Note: the PDK is modified. The flow below ran on IHP SG13G2 with a modified .lib file, in which the cells' delays, pin capacitances and power were randomly rescaled. The results are therefore not those of the original IHP SG13G2. The other PDK files (.lef, .gds, wire RC) are unchanged.

### config.mk
export PLATFORM = ihp-sg13g2
export DESIGN_NAME = usb_reg_responder
export DESIGN_NICKNAME = d
export VERILOG_FILES = /design/src/rtl/usb_reg_responder.sv
export SDC_FILE = /design/constraint.sdc
export NUM_CORES = 1
export LEC_CHECK = 0
export BUFFER_PORTS_ARGS = -buffer_cell sg13g2_buf_2
export CORE_AREA = 20 20 157 119
export DETAILED_ROUTE_END_ITERATION = 8
export DIE_AREA = 0 0 177 139
export GPL_TIMING_DRIVEN = 0
export LIB_FILES = /design/modified/sg13g2_stdcell_typ_1p20V_25C.lib
export PLACE_DENSITY = 0.88
export SETUP_SLACK_MARGIN = 0.15
export SYNTH_ARGS = -nofsm -noshare
export SYNTH_HDL_FRONTEND = slang
export SYNTH_SLANG_ARGS = --single-unit
### constraint.sdc
create_clock -name clk_48mhz -period 2.2 [get_ports clk_48mhz]
set_clock_uncertainty 0.2 [all_clocks]
set_input_delay 0.44 -clock clk_48mhz [delete_from_list [all_inputs] [get_ports clk_48mhz]]
set_output_delay 0.44 -clock clk_48mhz [all_outputs]
set_load 0.005 [all_outputs]
### src/rtl/usb_reg_responder.sv
// Byte-stream command responder: 'W' addr data / 'R' addr over the CDC-ACM stream,
// backed by a 4x8 register file (reg3 read-only ID, reg0[2:0] drives the RGB LED).
module usb_reg_responder #(
  parameter logic [7:0] ID_VALUE       = 8'hA5,
  parameter int         TIMEOUT_CYCLES = 48_000_000
) (
  input  logic        clk_48mhz,
  input  logic        reset,
  input  logic [7:0]  rx_data,
  input  logic        rx_valid,
  output logic        rx_ready,
  output logic [7:0]  tx_data,
  output logic        tx_valid,
  input  logic        tx_ready,
  output logic [31:0] regs,
  output logic [2:0]  led_rgb,
  output logic        timeout_err
);

  localparam logic [7:0] OP_WRITE = 8'h57;
  localparam logic [7:0] OP_READ  = 8'h52;
  localparam logic [7:0] REPLY_OK = 8'h4B;
  localparam logic [7:0] REPLY_ERR = 8'h3F;

  localparam int CW = (TIMEOUT_CYCLES > 2) ? $clog2(TIMEOUT_CYCLES) : 1;
  localparam logic [CW-1:0] CNT_LAST = CW'(TIMEOUT_CYCLES - 1);

  typedef enum logic [1:0] {
    S_IDLE,
    S_GET_ADDR,
    S_GET_DATA,
    S_SEND
  } state_t;

  state_t        state, state_n;
  logic [7:0]    addr_q, addr_n;
  logic          wr_q, wr_n;
  logic [7:0]    reg0_q, reg0_n;
  logic [7:0]    reg1_q, reg1_n;
  logic [7:0]    reg2_q, reg2_n;
  logic [7:0]    reg3_q;
  logic [CW-1:0] cnt_q, cnt_n;
  logic [7:0]    tx_data_q, tx_data_n;
  logic          tx_valid_q, tx_valid_n;
  logic          rx_ready_q, rx_ready_n;

  logic accept;
  logic take;
  logic partial;
  logic expired;

  function automatic logic [7:0] read_reg(input logic [7:0] a, input logic [7:0] r0,
                                          input logic [7:0] r1, input logic [7:0] r2);
    case (a)
      8'd0:    return r0;
      8'd1:    return r1;
      8'd2:    return r2;
      8'd3:    return ID_VALUE;
      default: return REPLY_ERR;
    endcase
  endfunction

  always_ff @(posedge clk_48mhz or posedge reset) begin
    if (reset) begin
      state      <= S_IDLE;
      addr_q     <= 8'h00;
      wr_q       <= 1'b0;
      reg0_q     <= 8'h00;
      reg1_q     <= 8'h00;
      reg2_q     <= 8'h00;
      reg3_q     <= 8'h00;
      cnt_q      <= '0;
      tx_data_q  <= 8'h00;
      tx_valid_q <= 1'b0;
      rx_ready_q <= 1'b0;
    end else begin
      state      <= state_n;
      addr_q     <= addr_n;
      wr_q       <= wr_n;
      reg0_q     <= reg0_n;
      reg1_q     <= reg1_n;
      reg2_q     <= reg2_n;
      // reg3 reads as zero while reset is held, then mirrors the constant ID.
      reg3_q     <= ID_VALUE;
      cnt_q      <= cnt_n;
      tx_data_q  <= tx_data_n;
      tx_valid_q <= tx_valid_n;
      rx_ready_q <= rx_ready_n;
    end
  end

  assign accept  = rx_valid && rx_ready_q;
  assign take    = tx_valid_q && tx_ready;
  assign partial = (state == S_GET_ADDR) || (state == S_GET_DATA);
  // A byte arriving in the final cycle wins over the timeout.
  assign expired = partial && (cnt_q == CNT_LAST) && !accept;

  always_comb begin
    state_n    = state;
    addr_n     = addr_q;
    wr_n       = wr_q;
    reg0_n     = reg0_q;
    reg1_n     = reg1_q;
    reg2_n     = reg2_q;
    tx_data_n  = tx_data_q;
    tx_valid_n = tx_valid_q;

    case (state)
      S_IDLE: begin
        if (accept) begin
          if (rx_data == OP_WRITE || rx_data == OP_READ) begin
            wr_n    = (rx_data == OP_WRITE);
            state_n = S_GET_ADDR;
          end else begin
            tx_data_n  = REPLY_ERR;
            tx_valid_n = 1'b1;
            state_n    = S_SEND;
          end
        end
      end
      S_GET_ADDR: begin
        if (accept) begin
          addr_n = rx_data;
          if (wr_q) begin
            state_n = S_GET_DATA;
          end else begin
            tx_data_n  = read_reg(rx_data, reg0_q, reg1_q, reg2_q);
            tx_valid_n = 1'b1;
            state_n    = S_SEND;
          end
        end else if (expired) begin
          state_n = S_IDLE;
        end
      end
      S_GET_DATA: begin
        if (accept) begin
          // Data byte is always consumed so a bad address never desynchronises framing.
          tx_data_n = (addr_q < 8'd3) ? REPLY_OK : REPLY_ERR;
          case (addr_q)
            8'd0:    reg0_n = rx_data;
            8'd1:    reg1_n = rx_data;
            8'd2:    reg2_n = rx_data;
            default: ;
          endcase
          tx_valid_n = 1'b1;
          state_n    = S_SEND;
        end else if (expired) begin
          state_n = S_IDLE;
        end
      end
      S_SEND: begin
        if (take) begin
          tx_valid_n = 1'b0;
          state_n    = S_IDLE;
        end
      end
      default: state_n = S_IDLE;
    endcase
  end

  always_comb begin
    if (accept || expired || !partial) cnt_n = '0;
    else                               cnt_n = cnt_q + CW'(1);
  end

  assign rx_ready_n = (state_n != S_SEND);

  assign rx_ready    = rx_ready_q;
  assign tx_data     = tx_data_q;
  assign tx_valid    = tx_valid_q;
  assign regs        = {reg3_q, reg2_q, reg1_q, reg0_q};
  assign led_rgb     = reg0_q[2:0];
  assign timeout_err = expired;

endmodule
### ihp-sg13g2_excerpts/config.mk
# Excerpt of ihp-sg13g2/config.mk
# A value set with ?= is a default, which the design's own settings replace.
export DONT_USE_CELLS += \
sg13g2_lgcp_1 \
sg13g2_sighold \
sg13g2_slgcp_1 \
sg13g2_dfrbp_2
export CORE_MARGIN ?= 17.5
export PLACE_DENSITY ?= 0.65
export MIN_ROUTING_LAYER    ?= Metal2
export MAX_ROUTING_LAYER    ?= Metal5
### ihp-sg13g2_excerpts/tech.lef
# Excerpt of ihp-sg13g2/lef/sg13g2_tech.lef
LAYER Metal1
  TYPE ROUTING ;
  DIRECTION HORIZONTAL ;
  PITCH 0.42 ;
  WIDTH 0.16 ;
END Metal1
LAYER Metal2
  TYPE ROUTING ;
  DIRECTION VERTICAL ;
  PITCH 0.48 ;
  WIDTH 0.20 ;
END Metal2
LAYER Metal3
  TYPE ROUTING ;
  DIRECTION HORIZONTAL ;
  PITCH 0.42 ;
  WIDTH 0.20 ;
END Metal3
LAYER Metal4
  TYPE ROUTING ;
  DIRECTION VERTICAL ;
  PITCH 0.48 ;
  WIDTH 0.20 ;
END Metal4
LAYER Metal5
  TYPE ROUTING ;
  DIRECTION HORIZONTAL ;
  PITCH 0.42 ;
  WIDTH 0.20 ;
END Metal5
# Excerpt of ihp-sg13g2/lef/sg13g2_stdcell.lef
SITE CoreSite
  CLASS CORE ;
  SIZE 0.48 BY 3.78 ;
END CoreSite
### ihp-sg13g2_excerpts/setRC.tcl
# Excerpt of ihp-sg13g2/setRC.tcl
# Resistance in kohm and capacitance in pF, per um of wire. Final timing uses extracted values instead.
set_layer_rc -layer Metal2 -resistance 2.53519E-03 -capacitance 1.69121E-04
set_layer_rc -layer Metal3 -resistance 1.54329E-03 -capacitance 1.82832E-04
set_layer_rc -layer Metal4 -resistance 6.31424E-04 -capacitance 1.66454E-04
set_layer_rc -layer Metal5 -resistance 6.84051E-04 -capacitance 8.57431E-05
set_wire_rc -signal -resistance 2.07259E-03 -capacitance 1.73072E-04
set_wire_rc -clock -resistance 2.48603E-03 -capacitance 1.44812E-04
### ihp-sg13g2_excerpts/modified/cells.lib
/* modified .lib (not the original values) */
/* An excerpt, not the whole library; the values are the modified ones that the flow read. Cells:
   for some kinds of gate, the type with the most instances after synthesis of run 1. It also covers
   part of the worst setup path after synthesis of run 1. Delay tables are given for some arcs of
   that path, cut to the rows and columns near its slews and loads. Of an arc's conditions, only
   those that set its delay on the path are kept. Further tables are examples, with their first few
   index points only. Everything else is left out. */
/* /design/modified/sg13g2_stdcell_typ_1p20V_25C.lib (modified) */
library (sg13g2_stdcell_typ_1p20V_25C) {
  delay_model : table_lookup;
  capacitive_load_unit (1,pf);
  leakage_power_unit : "1pW";
  time_unit : "1ns";
  voltage_unit : "1V";
  input_threshold_pct_fall : 50;
  input_threshold_pct_rise : 50;
  nom_voltage : 1.2;
  output_threshold_pct_fall : 50;
  output_threshold_pct_rise : 50;
  slew_lower_threshold_pct_fall : 20;
  slew_lower_threshold_pct_rise : 20;
  slew_upper_threshold_pct_fall : 80;
  slew_upper_threshold_pct_rise : 80;
  power_lut_template (POWER_7x7ds1) {
    variable_1 : input_transition_time;
    variable_2 : total_output_net_capacitance;
  }
  lu_table_template (TIMING_DELAY_7x7ds1) {
    variable_1 : input_net_transition;
    variable_2 : total_output_net_capacitance;
  }
  power_lut_template (passive_POWER_7x1ds1) {
    variable_1 : input_transition_time;
  }
  cell (sg13g2_a21oi_1) {
    area : 9.072;
    cell_leakage_power : 67.5414;
    pin (Y) {
      direction : "output";
      function : "!((A1*A2)+B1)";
    }
    pin (A1) {
      direction : "input";
      capacitance : 0.00244128;
    }
    pin (A2) {
      direction : "input";
      capacitance : 0.00247009;
    }
    pin (B1) {
      direction : "input";
      capacitance : 0.00233141;
    }
  }
  cell (sg13g2_a221oi_1) {
    area : 14.5152;
    pin (Y) {
      direction : "output";
      function : "!((A1*A2)+(B1*B2)+C1)";
      timing () {
        related_pin : "A1";
        timing_sense : negative_unate;
        timing_type : combinational;
        when : "(A2 * !B1 * !B2 * !C1)";
        cell_fall (TIMING_DELAY_7x7ds1) {
          index_1 ("0.0966, 0.174");
          index_2 ("0.001, 0.0234");
          values ( \
            "0.133769, 0.29609", \
            "0.17093, 0.354992" \
          );
        }
      }
    }
    pin (A1) {
      direction : "input";
      capacitance : 0.00240291;
    }
    pin (A2) {
      direction : "input";
      capacitance : 0.002432;
    }
    pin (B1) {
      direction : "input";
      capacitance : 0.00236887;
    }
    pin (B2) {
      direction : "input";
      capacitance : 0.00244668;
    }
    pin (C1) {
      direction : "input";
      capacitance : 0.00231328;
    }
  }
  cell (sg13g2_and2_1) {
    area : 9.072;
    cell_leakage_power : 159.628;
    pin (X) {
      direction : "output";
      function : "(A*B)";
      timing () {
        related_pin : "A";
        timing_sense : positive_unate;
        timing_type : combinational;
        cell_rise (TIMING_DELAY_7x7ds1) {
          index_1 ("0.0186, 0.0966, 0.174");
          index_2 ("0.001, 0.0234");
          values ( \
            "0.0769051, 0.156695", \
            "0.114245, 0.195164", \
            "0.138749, 0.220626" \
          );
        }
      }
    }
    pin (A) {
      direction : "input";
      capacitance : 0.00261884;
    }
    pin (B) {
      direction : "input";
      capacitance : 0.0026122;
    }
  }
  cell (sg13g2_buf_1) {
    area : 7.2576;
    cell_leakage_power : 129.071;
    pin (X) {
      direction : "output";
      function : "A";
    }
    pin (A) {
      direction : "input";
      capacitance : 0.00172018;
    }
  }
  cell (sg13g2_buf_2) {
    area : 9.072;
    pin (X) {
      direction : "output";
      function : "A";
      timing () {
        related_pin : "A";
        timing_sense : positive_unate;
        timing_type : combinational;
        cell_fall (TIMING_DELAY_7x7ds1) {
          index_1 ("0.0966, 0.174, 0.3294");
          index_2 ("0.001, 0.0468");
          values ( \
            "0.124581, 0.204991", \
            "0.155113, 0.237961", \
            "0.198188, 0.287126" \
          );
        }
      }
    }
    pin (A) {
      direction : "input";
      capacitance : 0.00199064;
    }
  }
  cell (sg13g2_dfrbpq_1) {
    area : 48.9888;
    cell_leakage_power : 393.097;
    pin (Q) {
      direction : "output";
      function : "IQ";
      timing () {
        related_pin : "CLK";
        timing_sense : non_unate;
        timing_type : rising_edge;
        cell_rise (TIMING_DELAY_7x7ds1) {
          index_1 ("0.0186, 0.0966, 0.174");
          index_2 ("0.001, 0.0234");
          values ( \
            "0.156312, 0.221556", \
            "0.193883, 0.259702", \
            "0.219552, 0.28525" \
          );
        }
      }
    }
    pin (CLK) {
      direction : "input";
      capacitance : 0.00202187;
      internal_power () {
        rise_power (passive_POWER_7x1ds1) {
          index_1 ("0.0186, 0.0966, 0.174");
          values ( \
            "0.0154655, 0.0149247, 0.0149617" \
          );
        }
      }
    }
    pin (D) {
      direction : "input";
      capacitance : 0.00103632;
    }
    pin (RESET_B) {
      direction : "input";
      capacitance : 0.00371326;
    }
    ff (IQ,IQN) {
      clear : "RESET_B'";
      clocked_on : "CLK";
      next_state : "D";
    }
  }
  cell (sg13g2_inv_1) {
    area : 5.4432;
    cell_leakage_power : 66.7834;
    pin (Y) {
      direction : "output";
      function : "!(A)";
      timing () {
        related_pin : "A";
        timing_sense : negative_unate;
        timing_type : combinational;
        cell_rise (TIMING_DELAY_7x7ds1) {
          index_1 ("0.0186, 0.0966");
          index_2 ("0.001, 0.0234, 0.039");
          values ( \
            "0.0292019, 0.120554, 0.181955", \
            "0.0565634, 0.180878, 0.244726" \
          );
        }
      }
    }
    pin (A) {
      direction : "input";
      capacitance : 0.0025807;
    }
  }
  cell (sg13g2_mux2_1) {
    area : 18.144;
    cell_leakage_power : 140.413;
    pin (X) {
      direction : "output";
      function : "(!S*A0)+(S*A1)";
      timing () {
        related_pin : "S";
        timing_sense : negative_unate;
        timing_type : combinational;
        when : "(A0 * !A1)";
        cell_rise (TIMING_DELAY_7x7ds1) {
          index_1 ("0.0186, 0.0966, 0.174");
          index_2 ("0.001, 0.0234");
          values ( \
            "0.152542, 0.243941", \
            "0.196499, 0.288036", \
            "0.223836, 0.315339" \
          );
        }
      }
      internal_power () {
        related_pin : "S";
        rise_power (POWER_7x7ds1) {
          index_1 ("0.0186, 0.0966");
          index_2 ("0.001, 0.0234, 0.039");
          values ( \
            "0.00853216, 0.00888993, 0.00891578", \
            "0.0084463, 0.00878593, 0.00884082" \
          );
        }
      }
    }
    pin (A0) {
      direction : "input";
      capacitance : 0.00225225;
    }
    pin (A1) {
      direction : "input";
      capacitance : 0.00233653;
    }
    pin (S) {
      direction : "input";
      capacitance : 0.00409075;
    }
  }
  cell (sg13g2_nand2_1) {
    area : 7.2576;
    cell_leakage_power : 55.247;
    pin (Y) {
      direction : "output";
      function : "!(A*B)";
      timing () {
        related_pin : "B";
        timing_sense : negative_unate;
        timing_type : combinational;
        cell_fall (TIMING_DELAY_7x7ds1) {
          index_1 ("0.0966, 0.174");
          index_2 ("0.001, 0.0234");
          values ( \
            "0.074618, 0.206325", \
            "0.092464, 0.245449" \
          );
        }
      }
    }
    pin (A) {
      direction : "input";
      capacitance : 0.00242418;
    }
    pin (B) {
      direction : "input";
      capacitance : 0.00250162;
    }
  }
  cell (sg13g2_nor2_1) {
    area : 7.2576;
    cell_leakage_power : 55.5587;
    pin (Y) {
      direction : "output";
      function : "!(A+B)";
    }
    pin (A) {
      direction : "input";
      capacitance : 0.00285824;
    }
    pin (B) {
      direction : "input";
      capacitance : 0.00274392;
    }
  }
  cell (sg13g2_nor4_2) {
    area : 21.7728;
    pin (Y) {
      direction : "output";
      function : "!(A+B+C+D)";
      timing () {
        related_pin : "B";
        timing_sense : negative_unate;
        timing_type : combinational;
        cell_rise (TIMING_DELAY_7x7ds1) {
          index_1 ("0.0186, 0.0966");
          index_2 ("0.001, 0.0468");
          values ( \
            "0.114914, 0.411706", \
            "0.142314, 0.440541" \
          );
        }
      }
    }
    pin (A) {
      direction : "input";
      capacitance : 0.00541335;
    }
    pin (B) {
      direction : "input";
      capacitance : 0.00537413;
    }
    pin (C) {
      direction : "input";
      capacitance : 0.00533174;
    }
    pin (D) {
      direction : "input";
      capacitance : 0.00520193;
    }
  }
  cell (sg13g2_o21ai_1) {
    area : 9.072;
    cell_leakage_power : 94.98;
    pin (Y) {
      direction : "output";
      function : "!((A1+A2)*B1)";
      timing () {
        related_pin : "A1";
        timing_sense : negative_unate;
        timing_type : combinational;
        cell_rise (TIMING_DELAY_7x7ds1) {
          index_1 ("0.0186, 0.0966");
          index_2 ("0.001, 0.0234");
          values ( \
            "0.124994, 0.418182", \
            "0.178301, 0.47878" \
          );
        }
      }
    }
    pin (A1) {
      direction : "input";
      capacitance : 0.00229265;
    }
    pin (A2) {
      direction : "input";
      capacitance : 0.00227161;
    }
    pin (B1) {
      direction : "input";
      capacitance : 0.00218255;
    }
  }
  cell (sg13g2_or2_1) {
    area : 9.072;
    cell_leakage_power : 133.278;
    pin (X) {
      direction : "output";
      function : "(A+B)";
      timing () {
        related_pin : "A";
        timing_sense : positive_unate;
        timing_type : combinational;
        cell_rise (TIMING_DELAY_7x7ds1) {
          index_1 ("0.0186, 0.0966");
          index_2 ("0.001, 0.0234, 0.039");
          values ( \
            "0.0980781, 0.212873, 0.288447", \
            "0.162743, 0.278449, 0.354114" \
          );
        }
      }
    }
    pin (A) {
      direction : "input";
      capacitance : 0.0025675;
    }
    pin (B) {
      direction : "input";
      capacitance : 0.002389;
    }
  }
  cell (sg13g2_tiehi) {
    area : 7.2576;
    cell_leakage_power : 36.001;
    pin (L_HI) {
      direction : "output";
      function : "1";
    }
  }
  cell (sg13g2_xor2_1) {
    area : 14.5152;
    cell_leakage_power : 162.639;
    pin (X) {
      direction : "output";
      function : "(A^B)";
      timing () {
        related_pin : "A";
        timing_sense : non_unate;
        timing_type : combinational;
        cell_rise (TIMING_DELAY_7x7ds1) {
          index_1 ("0.0186, 0.0966, 0.174");
          index_2 ("0.001, 0.0234");
          values ( \
            "0.0698842, 0.226894", \
            "0.103934, 0.266283", \
            "0.124771, 0.29944" \
          );
        }
      }
      internal_power () {
        related_pin : "B";
        rise_power (POWER_7x7ds1) {
          index_1 ("0.0186, 0.0966, 0.174");
          index_2 ("0.001, 0.0234, 0.039");
          values ( \
            "0.0103902, 0.00977795, 0.00946144", \
            "0.00937122, 0.00929005, 0.00908555", \
            "0.00914364, 0.00917461, 0.00902453" \
          );
        }
      }
    }
    pin (A) {
      direction : "input";
      capacitance : 0.00482603;
    }
    pin (B) {
      direction : "input";
      capacitance : 0.00431391;
    }
  }
}
The following results are with the modified .lib, not the original.
Word level (Yosys, flattened, before mapping)
Cells that the tools add are included.
- register bits after elaboration: 72
- bits of input ports: 12
- logic and storage cells: 76
- output and inout bits: 46
- add/subtract/negate cells: 1
- equal/unequal tests: 18
- mux-type cells: 24
- reductions and logical operators: 21
- order comparisons: 1
- operators by type and width (kind ; count):
    $mux W8 ; 5
    $pmux W8 S4 ; 1
    $add A26 B1 Y26 const B ; 1
    $eq A26 B26 Y1 const B ; 1
    $mux W26 ; 1
    $eq A8 B2 Y1 const B ; 3
    $pmux W8 S3 ; 1
    $eq A8 B1 Y1 const B ; 2
    $eq A8 B7 Y1 const B ; 2
    $logic_not A8 Y1 ; 2
    $ne A2 B2 Y1 const B ; 7
    $mux W2 ; 6
    $reduce_and A3 Y1 ; 4
    $reduce_and A6 Y1 ; 2
    $lt A8 B2 Y1 const B ; 1
    $pmux W2 S4 ; 1
    $mux W1 ; 7
    $mux W7 ; 1
    $eq A2 B2 Y1 const B ; 2
    $logic_and A1 B1 Y1 ; 4
    $logic_or A1 B1 Y1 ; 4
    $pmux W1 S4 ; 1
    $reduce_bool A3 Y1 ; 1
    $eq A2 B1 Y1 const B ; 1
    3 further kinds ; 4

Logic depth before layout (Yosys ltp)
Gate-level depths: netlist of run 1.
- depth after elaboration: 8
- mapped depth: 8
- depth with buffers taken out: 5

Worst setup path before layout of run 1
OpenSTA, ideal clock, no wires.
- path kind: input port to flip-flop
- from: in rx_data[1]
- to: reg tx_data_q[2], in the netlist tx_data[2]
- arrival time: 1.476 ns
- stages on the path: 6
- path slack: 0.403 ns
- path buffers: 2
- library setup time: 0.121 ns
- required time: 1.879 ns
- path through: buf_1 -> nand2_1 -> nor4_2 -> a221oi_1 -> buf_2 -> mux2_1
- word-level cells in the longest chain between the ends: 5
- elaborated cells between the ends (all ways): 13
- those cells by class: 6 x eq/ne; 4 x mux; 3 x reduce/logical
- RTL lines (item ; RTL line ; source):
    start: declaration ; 9 ; input logic [7:0] rx_data,
    $eq A8 B2 Y1, or another cell as far along ; 54 ; case (a)
    $pmux W8 S4 ; 54 ;
    $mux W8 ; 124 ; if (wr_q) begin
    $mux W8 ; 122 ; if (accept) begin
    $pmux W8 S3 ; 108 ; case (state)
    end signal: assignment ; 86 ; tx_data_q <= tx_data_n;
    end: declaration ; 43 ; logic [7:0] tx_data_q, tx_data_n;
Several ways; a longest one is shown, not always the timed one. The select of a mux whose other input is x is not followed.
A chain may end at the register's enable or synchronous reset.

Worst setup path in the final report of run 1
- from: reg cnt_q[10]
- to: reg state[0]
- word-level cells in the longest chain between the ends: 6
- elaborated cells between the ends (all ways): 7
- those cells by class: 1 x eq/ne; 4 x mux; 2 x reduce/logical
- RTL lines (item ; RTL line ; source):
    start: declaration ; 42 ; logic [CW-1:0] cnt_q, cnt_n;
    start signal: assignment ; 85 ; cnt_q <= cnt_n;
    $eq A26 B26 Y1 * ; 96 ; assign expired = partial && (cnt_q == CNT_LAST) && !accept;
    $logic_and A1 B1 Y1 * (2 in a row) ; 96 ;
    $mux W2 * ; 131, 147 ;
    $mux W2 (on tied branches) ; 136, 122 ;
    $pmux W2 S4 * ; 108 ;
    named net state_n[0] ; 35 ; state_t state, state_n;
    end signal: assignment ; 77 ; state <= state_n;
    end: declaration ; 35 ;
Mark *: on every way through the listed nets, which the timed path passes. The rest lies on a longest branch.

The excerpt's cells in the synthesized netlist of run 1
- instances and area (cell type ; count ; area of all instances (um^2)):
    dfrbpq_1 ; 72 ; 3527.2
    mux2_1 ; 39 ; 707.6
    nor2_1 ; 22 ; 159.7
    nand2_1 ; 18 ; 130.6
    a21oi_1 ; 17 ; 154.2
    buf_1 ; 17 ; 123.4
    xor2_1 ; 15 ; 217.7
    o21ai_1 ; 14 ; 127.0
    inv_1 ; 8 ; 43.5
    and2_1 ; 6 ; 54.4
    or2_1 ; 6 ; 54.4
    nor4_2 ; 3 ; 65.3
    buf_2 ; 3 ; 27.2
    a221oi_1 ; 2 ; 29.0
    tiehi ; 1 ; 7.3
    other types (21) ; 94 ; 1083.0
    all cells ; 337 ; 6511.7

Cell delays on the worst setup path before layout of run 1
OpenSTA, ideal clock, no wires.
- path kind: input port to flip-flop
- arrival at the input port: 0.4400 ns
- arc by arc (cell type ; arc ; edge in and out ; input transition (ns) ; fanout ; output load (pF) ; arc delay (ns)):
    buf_1 ; A to X ; rise to rise ; 0.0000 ; 9 ; 0.0280 ; 0.1537
    nand2_1 ; B to Y ; rise to fall ; 0.1563 ; 1 ; 0.0054 ; 0.1174
    nor4_2 ; B to Y ; fall to rise ; 0.0732 ; 4 ; 0.0098 ; 0.1912
    a221oi_1 ; A1 to Y ; rise to fall ; 0.1576 ; 2 ; 0.0038 ; 0.1856
    buf_2 ; A to X ; fall to fall ; 0.1440 ; 10 ; 0.0326 ; 0.1998
    mux2_1 ; S to X ; fall to rise ; 0.0822 ; 1 ; 0.0010 ; 0.1885
- arrival time: 1.4762 ns
- required time: 1.8788 ns
- path slack: 0.4026 ns

The following results are with the modified .lib, not the original.
==> run_results.csv, run 1 <==
group,metric,value,unit
status,status,"complete, but fails checks",
status,violations,"max-fanout violations, negative setup slack",
logic_synthesis,ys.warnings.count,1,
sta,drv_fanout,1,
global_routing,grt_max_degree,17,
sta,tightest_slew,496,ps
setup_path,critical_path.max_fanout,2,
sta,setup_viol,19,
logic_synthesis,ys_ff_latch,72,
finish,stdcell_area,8440,sq um
placed_design,dp.cells,414,
global_routing,grt_pass1_wl,22700,um
finish,num_antenna_cells,0,
global_routing,grt_pass1_vias,3292,
global_routing,grt_antenna_before_repair,0,
die,die_area,24600,sq um
flow_run,cap_violations,0,
route,wl_per_cell,31.4,um
die,ios,58,
die,start_util,50.4,%
route,wl_metal2,7760,um
placed_design,place_congestion,0.485,
route,drcViolationCount,0,
clocking,cts-root-buf,"buf_4",
die,die_h,139,um
global_routing,track_usage,8.23,%
placed_design,placed_cell_area,7170,sq um
route,drt_iter0_drc,312,
pwr,fin_total_pwr,4840,uW
route,dr_total_vias,3288,
route,first_pass_iters,4,
pwr,peakVddDrop,8.51,mV
finish,area_delta_synth_final,29.6,%
sta,period_minus_slack,2390,ps
pwr,powerDensity,573,nW/um^2
route,ant_nets,0,
die,die_w,177,um
route,dr_wl_metal4,1470,um
logic_synthesis,avgSynthCellArea,19.3,sq um
setup_path,critPathArrivalTime,2470,ps
sta,drv_slew,0,
die,tapCellCount,0,
route,viasPerCell,6.55,
hold_path,worstHoldPathType,"flop to flop",
sta,fin_ws,-194,ps
sta,max-slew-margin-rel,80.2,%
clocking,cts.sinks,72,
die,core_area,12900,sq um
pwr,power_leakage,0.253,uW
clocking,clk_pin_slew,40,ps
placed_design,io_buffers,51,
finish,final_cells,502,
clocking,cts_tree,"built",
route,wl_metal3,6470,um
clocking,h-tree-depth,4,
route,drt_wl_total,15800,um
die,rows,25,
placed_design,pre_cts_slack,-396,ps
logic_synthesis,ys_types,36,
clocking,cts-buffers-inserted,17,
sta,fmaxAchievable,418,MHz
clocking,insertion_delay,400,ps
clocking,ctsHoldBuffers,0,
logic_synthesis,postSynthCellCount,337,
setup_path,required,2270,ps
finish,fin_nets,508,
sta,fin_crit_sh,109,%
logic_synthesis,syn_area,6510,sq um
logic_synthesis,ys.flop_type,"dfrbpq_1",
setup_path,end_kind,"flop",
placed_design,dp_hpwl,9730,um
clocking,clockBufferDepth,2,
setup_path,crit_type,"flop to flop",
global_routing,overflow,0,
setup_path,startpoint_type,"flop",
sta,final-hold-violation-count,0,
logic_synthesis,synth-seq-area-share,54.2,%
sta,whs,89.5,ps
finish,drive_gt1_share,29.9,%
sta,rsz0062_at_grt,"true",
flip-flops by register name, summed over array words and instances (netlist names):
signal    flops
cnt_q        26
addr_q        8
reg0_q        8
reg1_q        8
reg2_q        8
tx_data       8
state         2
reg3_q        1
rx_ready      1
tx_valid      1
wr_q          1
stage by stage:
step	setup TNS, ps	utilization (%)
floorplan	0	-
global placement	0	54.1
detailed placement	-4360	55.4
CTS	0	62.9
global route	-4360	65.3
finish	-2580	65.3
layout make-up:
cell class | count | area [sq um]
Timing Repair Buffer | 137 | 1370
Sequential cell | 72 | 3530
Buffer | 24 | 261
Fill cell | 580 | 4490
Tie cell | 5 | 36.3
Multi-Input combinational cell | 231 | 2730
Inverter | 8 | 45.4
Clock buffer | 25 | 464
worst max-delay path, cell delays in order, from the launching register on:
cell      delay (ps)
dfrbpq_1         180
buf_8            100
nor4_2           200
and2_1           170
buf_1             90
nand4_1          210
nor3_2           150
buf_1            110
buf_1             80
buf_1            100
buf_1            100
buf_1             90
buf_1             80
buf_1             80
buf_2            100
buf_2            100
buf_2             90
nor2_1            40
metal layers:
metal / GRT usage (%) / up-vias / share of wire, %
Metal2: 20.2 / 1544 / 49
Metal3: 13.0 / 192 / 41
Metal5: 0 / - / 0.46
Metal1: - / 1540 / -
Metal4: 0.663 / 12 / 9.3
report_power, final:
part | total [uW] | internal, uW | switching (uW)
sequential | 3100 | 2970 | 124
clock | 841 | 543 | 297
combinational | 896 | 498 | 398
logic make-up after synthesis:
| logic type | synth area share [%] |
|---|---|
| compound gates | 5.99 |
| xor+xnor | 4.68 |
| buf+inv | 4.43 |
| flops | 54.2 |
| mux | 10.9 |
| other cells | 0.223 |
| simple gates | 19.6 |
path summary, 6_finish.rpt:
path,slack (ps),end,depth (start not counted),start
min in group asynchronous,330,cnt_q[3],3,reset
max in group asynchronous,760,tx_data[3],5,reset
min reg2reg,90,cnt_q[0],1,cnt_q[0]
min,90,cnt_q[0],1,cnt_q[0]
max reg2reg,-190,state[0],17,cnt_q[10]
max,-190,state[0],17,cnt_q[10]
placed cells by master, fill, tap and decap left out, types with 7 or more instances in the layout:
cell / count
nor2_2: 12
nand3_1: 14
a21oi_1: 15
nand2_1: 17
nand4_1: 10
buf_1: 70
dfrbpq_1: 68
nor2_1: 20
buf_8: 31
xor2_1: 15
mux2_1: 39
inv_1: 7
o21ai_1: 14
nor2b_1: 10
buf_2: 81
Yosys cell counts, types with 3 or more instances:
cell type / n / area [sq um]
and4_1: 4 / 58.1
o21ai_1: 14 / 127
nand4_1: 10 / 109
nor4_2: 3 / 65.3
and3_1: 4 / 50.8
or2_1: 6 / 54.4
nor2_1: 22 / 160
nor2_2: 10 / 109
dfrbpq_1: 72 / 3530
buf_1: 17 / 123
a21oi_1: 17 / 154
and2_1: 6 / 54.4
nand3_1: 14 / 127
buf_2: 3 / 27.2
nor3_2: 3 / 49.0
nand2b_1: 6 / 54.4
nand2_1: 18 / 131
xor2_1: 15 / 218
a22oi_1: 5 / 54.2
buf_8: 4 / 94.3
mux2_1: 39 / 708
nor2b_1: 11 / 99.8
inv_1: 8 / 43.5
xnor2_1: 6 / 87.1
nor3_1: 5 / 45.4
repair_timing:
item,4_1_cts,5_1_grt
gates resized for setup,22,35
cloned,0,0
setup buffers,52,11
setup endpoints to repair,48,54
pin swaps,10,21
Note: power is estimated with default switching activity, not from simulation.
==> inputs of run 2 (changes only) <==
==> constraint.sdc (replaced) <==
create_clock -name clk_48mhz -period 2.2 [get_ports clk_48mhz]
set_clock_uncertainty 0.2 [all_clocks]
set_input_delay 0.33 -clock clk_48mhz [delete_from_list [all_inputs] [get_ports clk_48mhz]]
set_output_delay 0.33 -clock clk_48mhz [all_outputs]
set_load 0.005 [all_outputs]
The following results are with the modified .lib, not the original.
==> run 2 against run 1 <==
Compared with the run above:
- the flow still finishes with violations (max-fanout violations, negative setup slack)
- clock-buffer cell count stayed put
- wire length is 0.48% lower
- sequential share of layout area is 0.96 points higher
- sequential cell count stayed put
- sequential power hardly changed
- combinational power is 11% lower
- largest cell class unchanged
- largest power group unchanged
==> run_results.csv, run 2 (same netlist as run 1, synthesis figures left out) <==
group,metric,value,unit
finish,final_cell_mix,"buf_2 (82), dfrbpq_1 (64), buf_1 (61), mux2_1 (39), buf_8 (28)",
finish,final_common_cell,"buf_2",
placed_design,place_congestion,0.486,
pwr,power_leakage,0.259,uW
pwr,switching_power,820,uW
sta,drv_fanout,1,
die,die_w,177,um
pwr,power_frac_seq,65.5,%
clocking,cts_tree,"built",
clocking,clockBufferDepth,2,
setup_path,critPathArrivalTime,2430,ps
global_routing,grt_pass1_vias,3190,
pwr,p_sw_share,17.2,%
sta,fmaxAchievable,422,MHz
clocking,insertion_delay,400,ps
finish,fin_nets,496,
clocking,cts-buffers-inserted,17,
finish,area_delta_synth_final,27.0,%
sta,drv_slew,0,
setup_path,startpoint_type,"flop",
placed_design,placed_cell_area,7160,sq um
flow_run,cap_violations,0,
route,viasPerCell,6.66,
route,first_pass_iters,4,
global_routing,track_usage,7.90,%
placed_design,dp_hpwl,9730,um
finish,stdcell_area,8270,sq um
placed_design,pre_cts_slack,-388,ps
finish,drive_gt1_share,30.4,%
setup_path,crit_type,"flop to flop",
die,tapCellCount,0,
global_routing,overflow,0,
clocking,ctsHoldBuffers,0,
setup_path,end_kind,"flop",
finish,num_antenna_cells,0,
status,status,"complete, but fails checks",
setup_path,reg2reg_slack,-170,ps
global_routing,grt_antenna_before_repair,0,
sta,tightest_slew,456,ps
sta,max-slew-margin-rel,81.8,%
clocking,cts.sinks,72,
setup_path,timing.rr.end,"cnt_q[11]",
hold_path,hold_end,"reg0_q[7]",
hold_path,hp-start,"rx_data[7]",
pwr,powerDensity,575,nW/um^2
route,ant_nets,0,
pwr,p_comb_share,16.7,%
die,ios,58,
route,dr_total_vias,3263,
die,die_h,139,um
pwr,p_int,3940,uW
sta,period_minus_slack,2370,ps
status,violations,"max-fanout violations, negative setup slack",
route,drcViolationCount,0,
clocking,cts-root-buf,"buf_4",
sta,fin_ws,-167,ps
hold_path,worstHoldPathType,"input port to flop",
sta,rsz0062_at_grt,"true",
clocking,h-tree-depth,4,
finish,largest_register,"cnt_q",
setup_path,r2r_start,"cnt_q[10]",
setup_path,r2r_cells,15,
sta,whs,30.1,ps
route,wl_per_cell,32.0,um
pwr,peakVddDrop,7.22,mV
die,rows,25,
setup_path,critical_path.max_fanout,6,
global_routing,grt_max_degree,17,
global_routing,grt_pass1_wl,21900,um
sta,setup_viol,6,
finish,largest_reg_flops,26,
die,start_util,50.4,%
hold_path,min_delay_path_depth,2,
die,die_area,24600,sq um
setup_path,required,2270,ps
placed_design,io_buffers,51,
route,drt_wl_total,15700,um
die,core_area,12900,sq um
pwr,pwr-share-clk,17.8,%
sta,fin_crit_sh,108,%
route,drt_iter0_drc,314,
clocking,clk_pin_slew,40,ps
sta,final-hold-violation-count,0,
-- run 2: per-layer routing --
metal	share of wire, %	GRT usage (%)	wire, um
Metal2	49	19.4	7660
Metal3	41	12.3	6370
Metal4	10	0.828	1650
Metal5	0.11	0	18
-- run 2: worst max path at each step --
stage	startpoint	cells past startpoint	endpoint	slack, ps
after global placement	reset	2	tx_data[2]	-500
after CTS	cnt_q[0]	10	cnt_q[17]	150
after global routing	cnt_q[10]	15	cnt_q[11]	-300
after detailed placement	cnt_q[0]	9	cnt_q[19]	-390
final	cnt_q[10]	15	cnt_q[11]	-170
after floorplan	reset	1	addr_q[0]	160
-- run 2: critical path, cell delays in order, from the launching register on --
cell and delay, ps:
dfrbpq_2 190, buf_8 100, nor4_2 140, and2_1 160, buf_1 100, buf_2 100, buf_1 100, buf_1 100
buf_1 100, buf_2 110, buf_2 100, buf_1 80, buf_1 120, nand4_1 210, a22oi_1 200, a21oi_2 130
-- run 2: stage by stage --
| step | setup TNS, ps | std cells | total power (uW) | util [%] |
|---|---|---|---|---|
| 4_1_cts | 0 | 471 | 4690 | 61.3 |
| 3_5_place_dp | -3840 | 414 | 3810 | 55.4 |
| 2_1_floorplan | 0 | 340 | 3510 | - |
| 6_report | -435 | 490 | 4760 | 64.0 |
| 5_1_grt | -1060 | 490 | 4880 | 64.0 |
| 3_3_place_gp | -34710 | 391 | 3760 | 54.1 |
-- run 2: repair_timing --
item / CTS / global route
pin swaps: 7 / 18
setup buffers: 32 / 19
resized for setup: 15 / 41
endpoints found under the setup margin: 48 / 44
endpoints found under the hold margin: 0 / 0
-- run 2: area by class of cell --
class / count / area [sq um]
Fill cell: 562 / 4660
Sequential cell: 72 / 3540
Multi-Input combinational cell: 231 / 2730
Timing Repair Buffer: 125 / 1200
Clock buffer: 25 / 464
Buffer: 24 / 261
Inverter: 8 / 43.5
Tie cell: 5 / 36.3
-- run 2: power by group through the flow --
stage               registers [uW]  clock network [uW]  logic (uW)
floorplan                     3100                   0         411
global placement              3110                   0         642
detailed placement            3120                   0         691
CTS                           3090                 850         748
global route                  3120                 907         854
finish                        3110                 849         795
==> inputs of run 3 (changes only) <==
--- a/config.mk
+++ b/config.mk
@@ -6,12 +6,14 @@
 export NUM_CORES = 1
 export LEC_CHECK = 0
 export BUFFER_PORTS_ARGS = -buffer_cell sg13g2_buf_2
-export CORE_AREA = 20 20 157 119
+export CAP_MARGIN = 20
+export CORE_AREA = 18 18 155 117
 export DETAILED_ROUTE_END_ITERATION = 8
-export DIE_AREA = 0 0 177 139
+export DIE_AREA = 0 0 173 135
 export GPL_TIMING_DRIVEN = 0
 export LIB_FILES = /design/modified/sg13g2_stdcell_typ_1p20V_25C.lib
 export PLACE_DENSITY = 0.88
+export RECOVER_POWER = 50
 export SETUP_SLACK_MARGIN = 0.15
 export SYNTH_ARGS = -nofsm -noshare
 export SYNTH_HDL_FRONTEND = slang
The following results are with the modified .lib, not the original.
==> run 3 against run 2 <==
Compared with the run above:
- the flow finishes with violations (max-fanout violations)
- worst hold slack got worse by 11 ps
- clock power decreased by 1%
- setup slack improved by 240 ps
- combinational power decreased by 1%
- clock-buffer cell count unchanged
- maximum frequency increased by 11%
- first-iteration DRC count decreased by 11%
- sequential power about the same
- wire length decreased by 10%
- power decreased by 0.74%
- non-clock buffer count decreased by 13
- critical path depth unchanged
- critical endpoint is now state[0]
- largest power group unchanged
==> run_results.csv, run 3 (same netlist as run 1, synthesis figures left out) <==
group,metric,value,unit
status,status,"complete, but fails checks",
status,violations,"max-fanout violations",
clocking,insertion_delay,400,ps
die,ios,58,
setup_path,critPathArrivalTime,2210,ps
clocking,cts-root-buf,"buf_4",
setup_path,max_stage_delay,190,ps
finish,final_common_cell,"buf_1",
sta,fmaxAchievable,471,MHz
global_routing,grt_max_degree,17,
finish,area_delta_synth_final,23.0,%
clocking,h-tree-depth,4,
sta,period_minus_slack,2130,ps
pwr,switching_power,786,uW
sta,drv_slew,0,
sta,final-hold-violation-count,0,
flow_run,cap_violations,0,
sta,setup_viol,0,
pwr,p_int,3940,uW
route,drt_wl_total,14100,um
pwr,power_leakage,0.257,uW
clocking,clockBufferDepth,2,
die,die_area,23400,sq um
die,tapCellCount,0,
die,rows,25,
finish,largest_reg_flops,26,
route,ant_nets,0,
setup_path,cp_slowest_cell,"nand4_1",
route,viasPerCell,6.56,
sta,whs,19.5,ps
sta,tightest_slew,438,ps
clocking,cts.sinks,72,
global_routing,overflow,0,
setup_path,path_cells,"buf_8 > nor4_2 > and2_1 > nand4_1 > nor3_2 > buf_1 > buf_1 > buf_1 > buf_1 > buf_1 > buf_1 > buf_1 > buf_1 > buf_2 > nor2_2",
global_routing,grt_antenna_before_repair,0,
hold_path,worstHoldPathType,"input port to flop",
route,drcViolationCount,0,
route,drt_iter0_drc,278,
route,dr_total_vias,3127,
route,wl_metal3,6060,um
finish,final_cell_mix,"buf_1 (95), dfrbpq_1 (66), buf_2 (39), mux2_1 (39), buf_8 (24)",
global_routing,track_usage,7.70,%
sta,fin_crit_sh,96.6,%
finish,drive_gt1_share,20.3,%
clocking,cts-buffers-inserted,17,
pwr,p_comb_share,16.7,%
placed_design,dp.cells,415,
finish,fin_nets,483,
setup_path,required,2280,ps
sta,drv_fanout,1,
route,wl_per_cell,29.5,um
setup_path,startpoint_type,"flop",
route,first_pass_iters,4,
die,start_util,50.5,%
pwr,peakVddDrop,4.26,mV
die,die_w,173,um
pwr,p_sw_share,16.6,%
die,die_h,135,um
setup_path,cp_num_buf_inv,10,
setup_path,path_delay_family,"buffers and inverters",
pwr,powerDensity,589,nW/um^2
setup_path,crit_type,"flop to flop",
pwr,power_frac_seq,65.6,%
clocking,clk_pin_slew,40,ps
placed_design,io_buffers,51,
sta,setup_tns,0,ps
die,core_area,12900,sq um
finish,largest_register,"cnt_q",
clocking,cts_tree,"built",
global_routing,grt_pass1_vias,3054,
setup_path,crit_top_cell,"buf_1",
global_routing,grt_pass1_wl,20200,um
setup_path,critical_path.max_fanout,5,
pwr,pwr-share-clk,17.8,%
placed_design,place_congestion,0.485,
route,dr_wl_metal4,583,um
sta,rsz0062_at_grt,"true",
route,wl_metal2,7400,um
placed_design,dp_hpwl,9630,um
finish,num_antenna_cells,0,
sta,max-slew-margin-rel,82.5,%
setup_path,end_kind,"flop",
finish,final_cells,477,
-- run 3: changes by cell type in the layout (fill, tap and decap cells not counted), sizes merged --
| cell | previous run | this run |
|---|---|---|
| buf | 174 | 161 |
-- run 3: area by class of cell --
| cell class | instances | area [sq um] |
|---|---|---|
| plain buffers | 24 | 261 |
| clock buffers | 25 | 464 |
| fillers | 591 | 4870 |
| inverters | 8 | 43.5 |
| multi-input cells | 231 | 2710 |
| flip-flops and latches | 72 | 3540 |
| tie cells | 5 | 36.3 |
| repair buffers | 112 | 958 |
-- run 3: worst paths after layout --
path / start / to / slack, ps / cells after the start
worst max-delay path: cnt_q[10] / state[0] / 70 / 15
worst min-delay path: rx_data[2] / reg1_q[2] / 20 / 2
worst max register to register: cnt_q[10] / state[0] / 70 / 15
worst min register to register: cnt_q[0] / cnt_q[0] / 80 / 1
max in group asynchronous: reset / tx_data[0] / 880 / 5
min in group asynchronous: reset / cnt_q[5] / 230 / 3
-- run 3: power by group through the flow --
stage	sequential [uW]	clock, uW	combinational, uW
5_1_grt	3120	904	857
6_report	3100	840	786
2_1_floorplan	3100	0	411
4_1_cts	3090	845	727
3_3_place_gp	3110	0	642
3_5_place_dp	3120	0	689
-- run 3: layer usage --
metal / share of wire [%] / GRT usage, %
Metal5: 0.26 / 0
Metal4: 4.1 / 0.181
Metal3: 43 / 12.2
Metal2: 53 / 19.5
-- run 3: repair_timing --
item,4_1_cts,5_1_grt
endpoints found under the setup margin,38,42
resized for setup,11,22
hold buffers,0,0
setup buffers,16,21
pin swaps,5,15
-- run 3: stage by stage --
step	utilization [%]	setup slack, ps	total power, uW	cell area (sq um)
after floorplan	-	159	3510	6530
after global placement	54.3	-486	3760	7000
after detailed placement	55.7	-397	3810	7170
final	62.2	74.8	4720	8010
after global routing	62.2	-43.0	4880	8010
after CTS	60.5	152	4660	7800
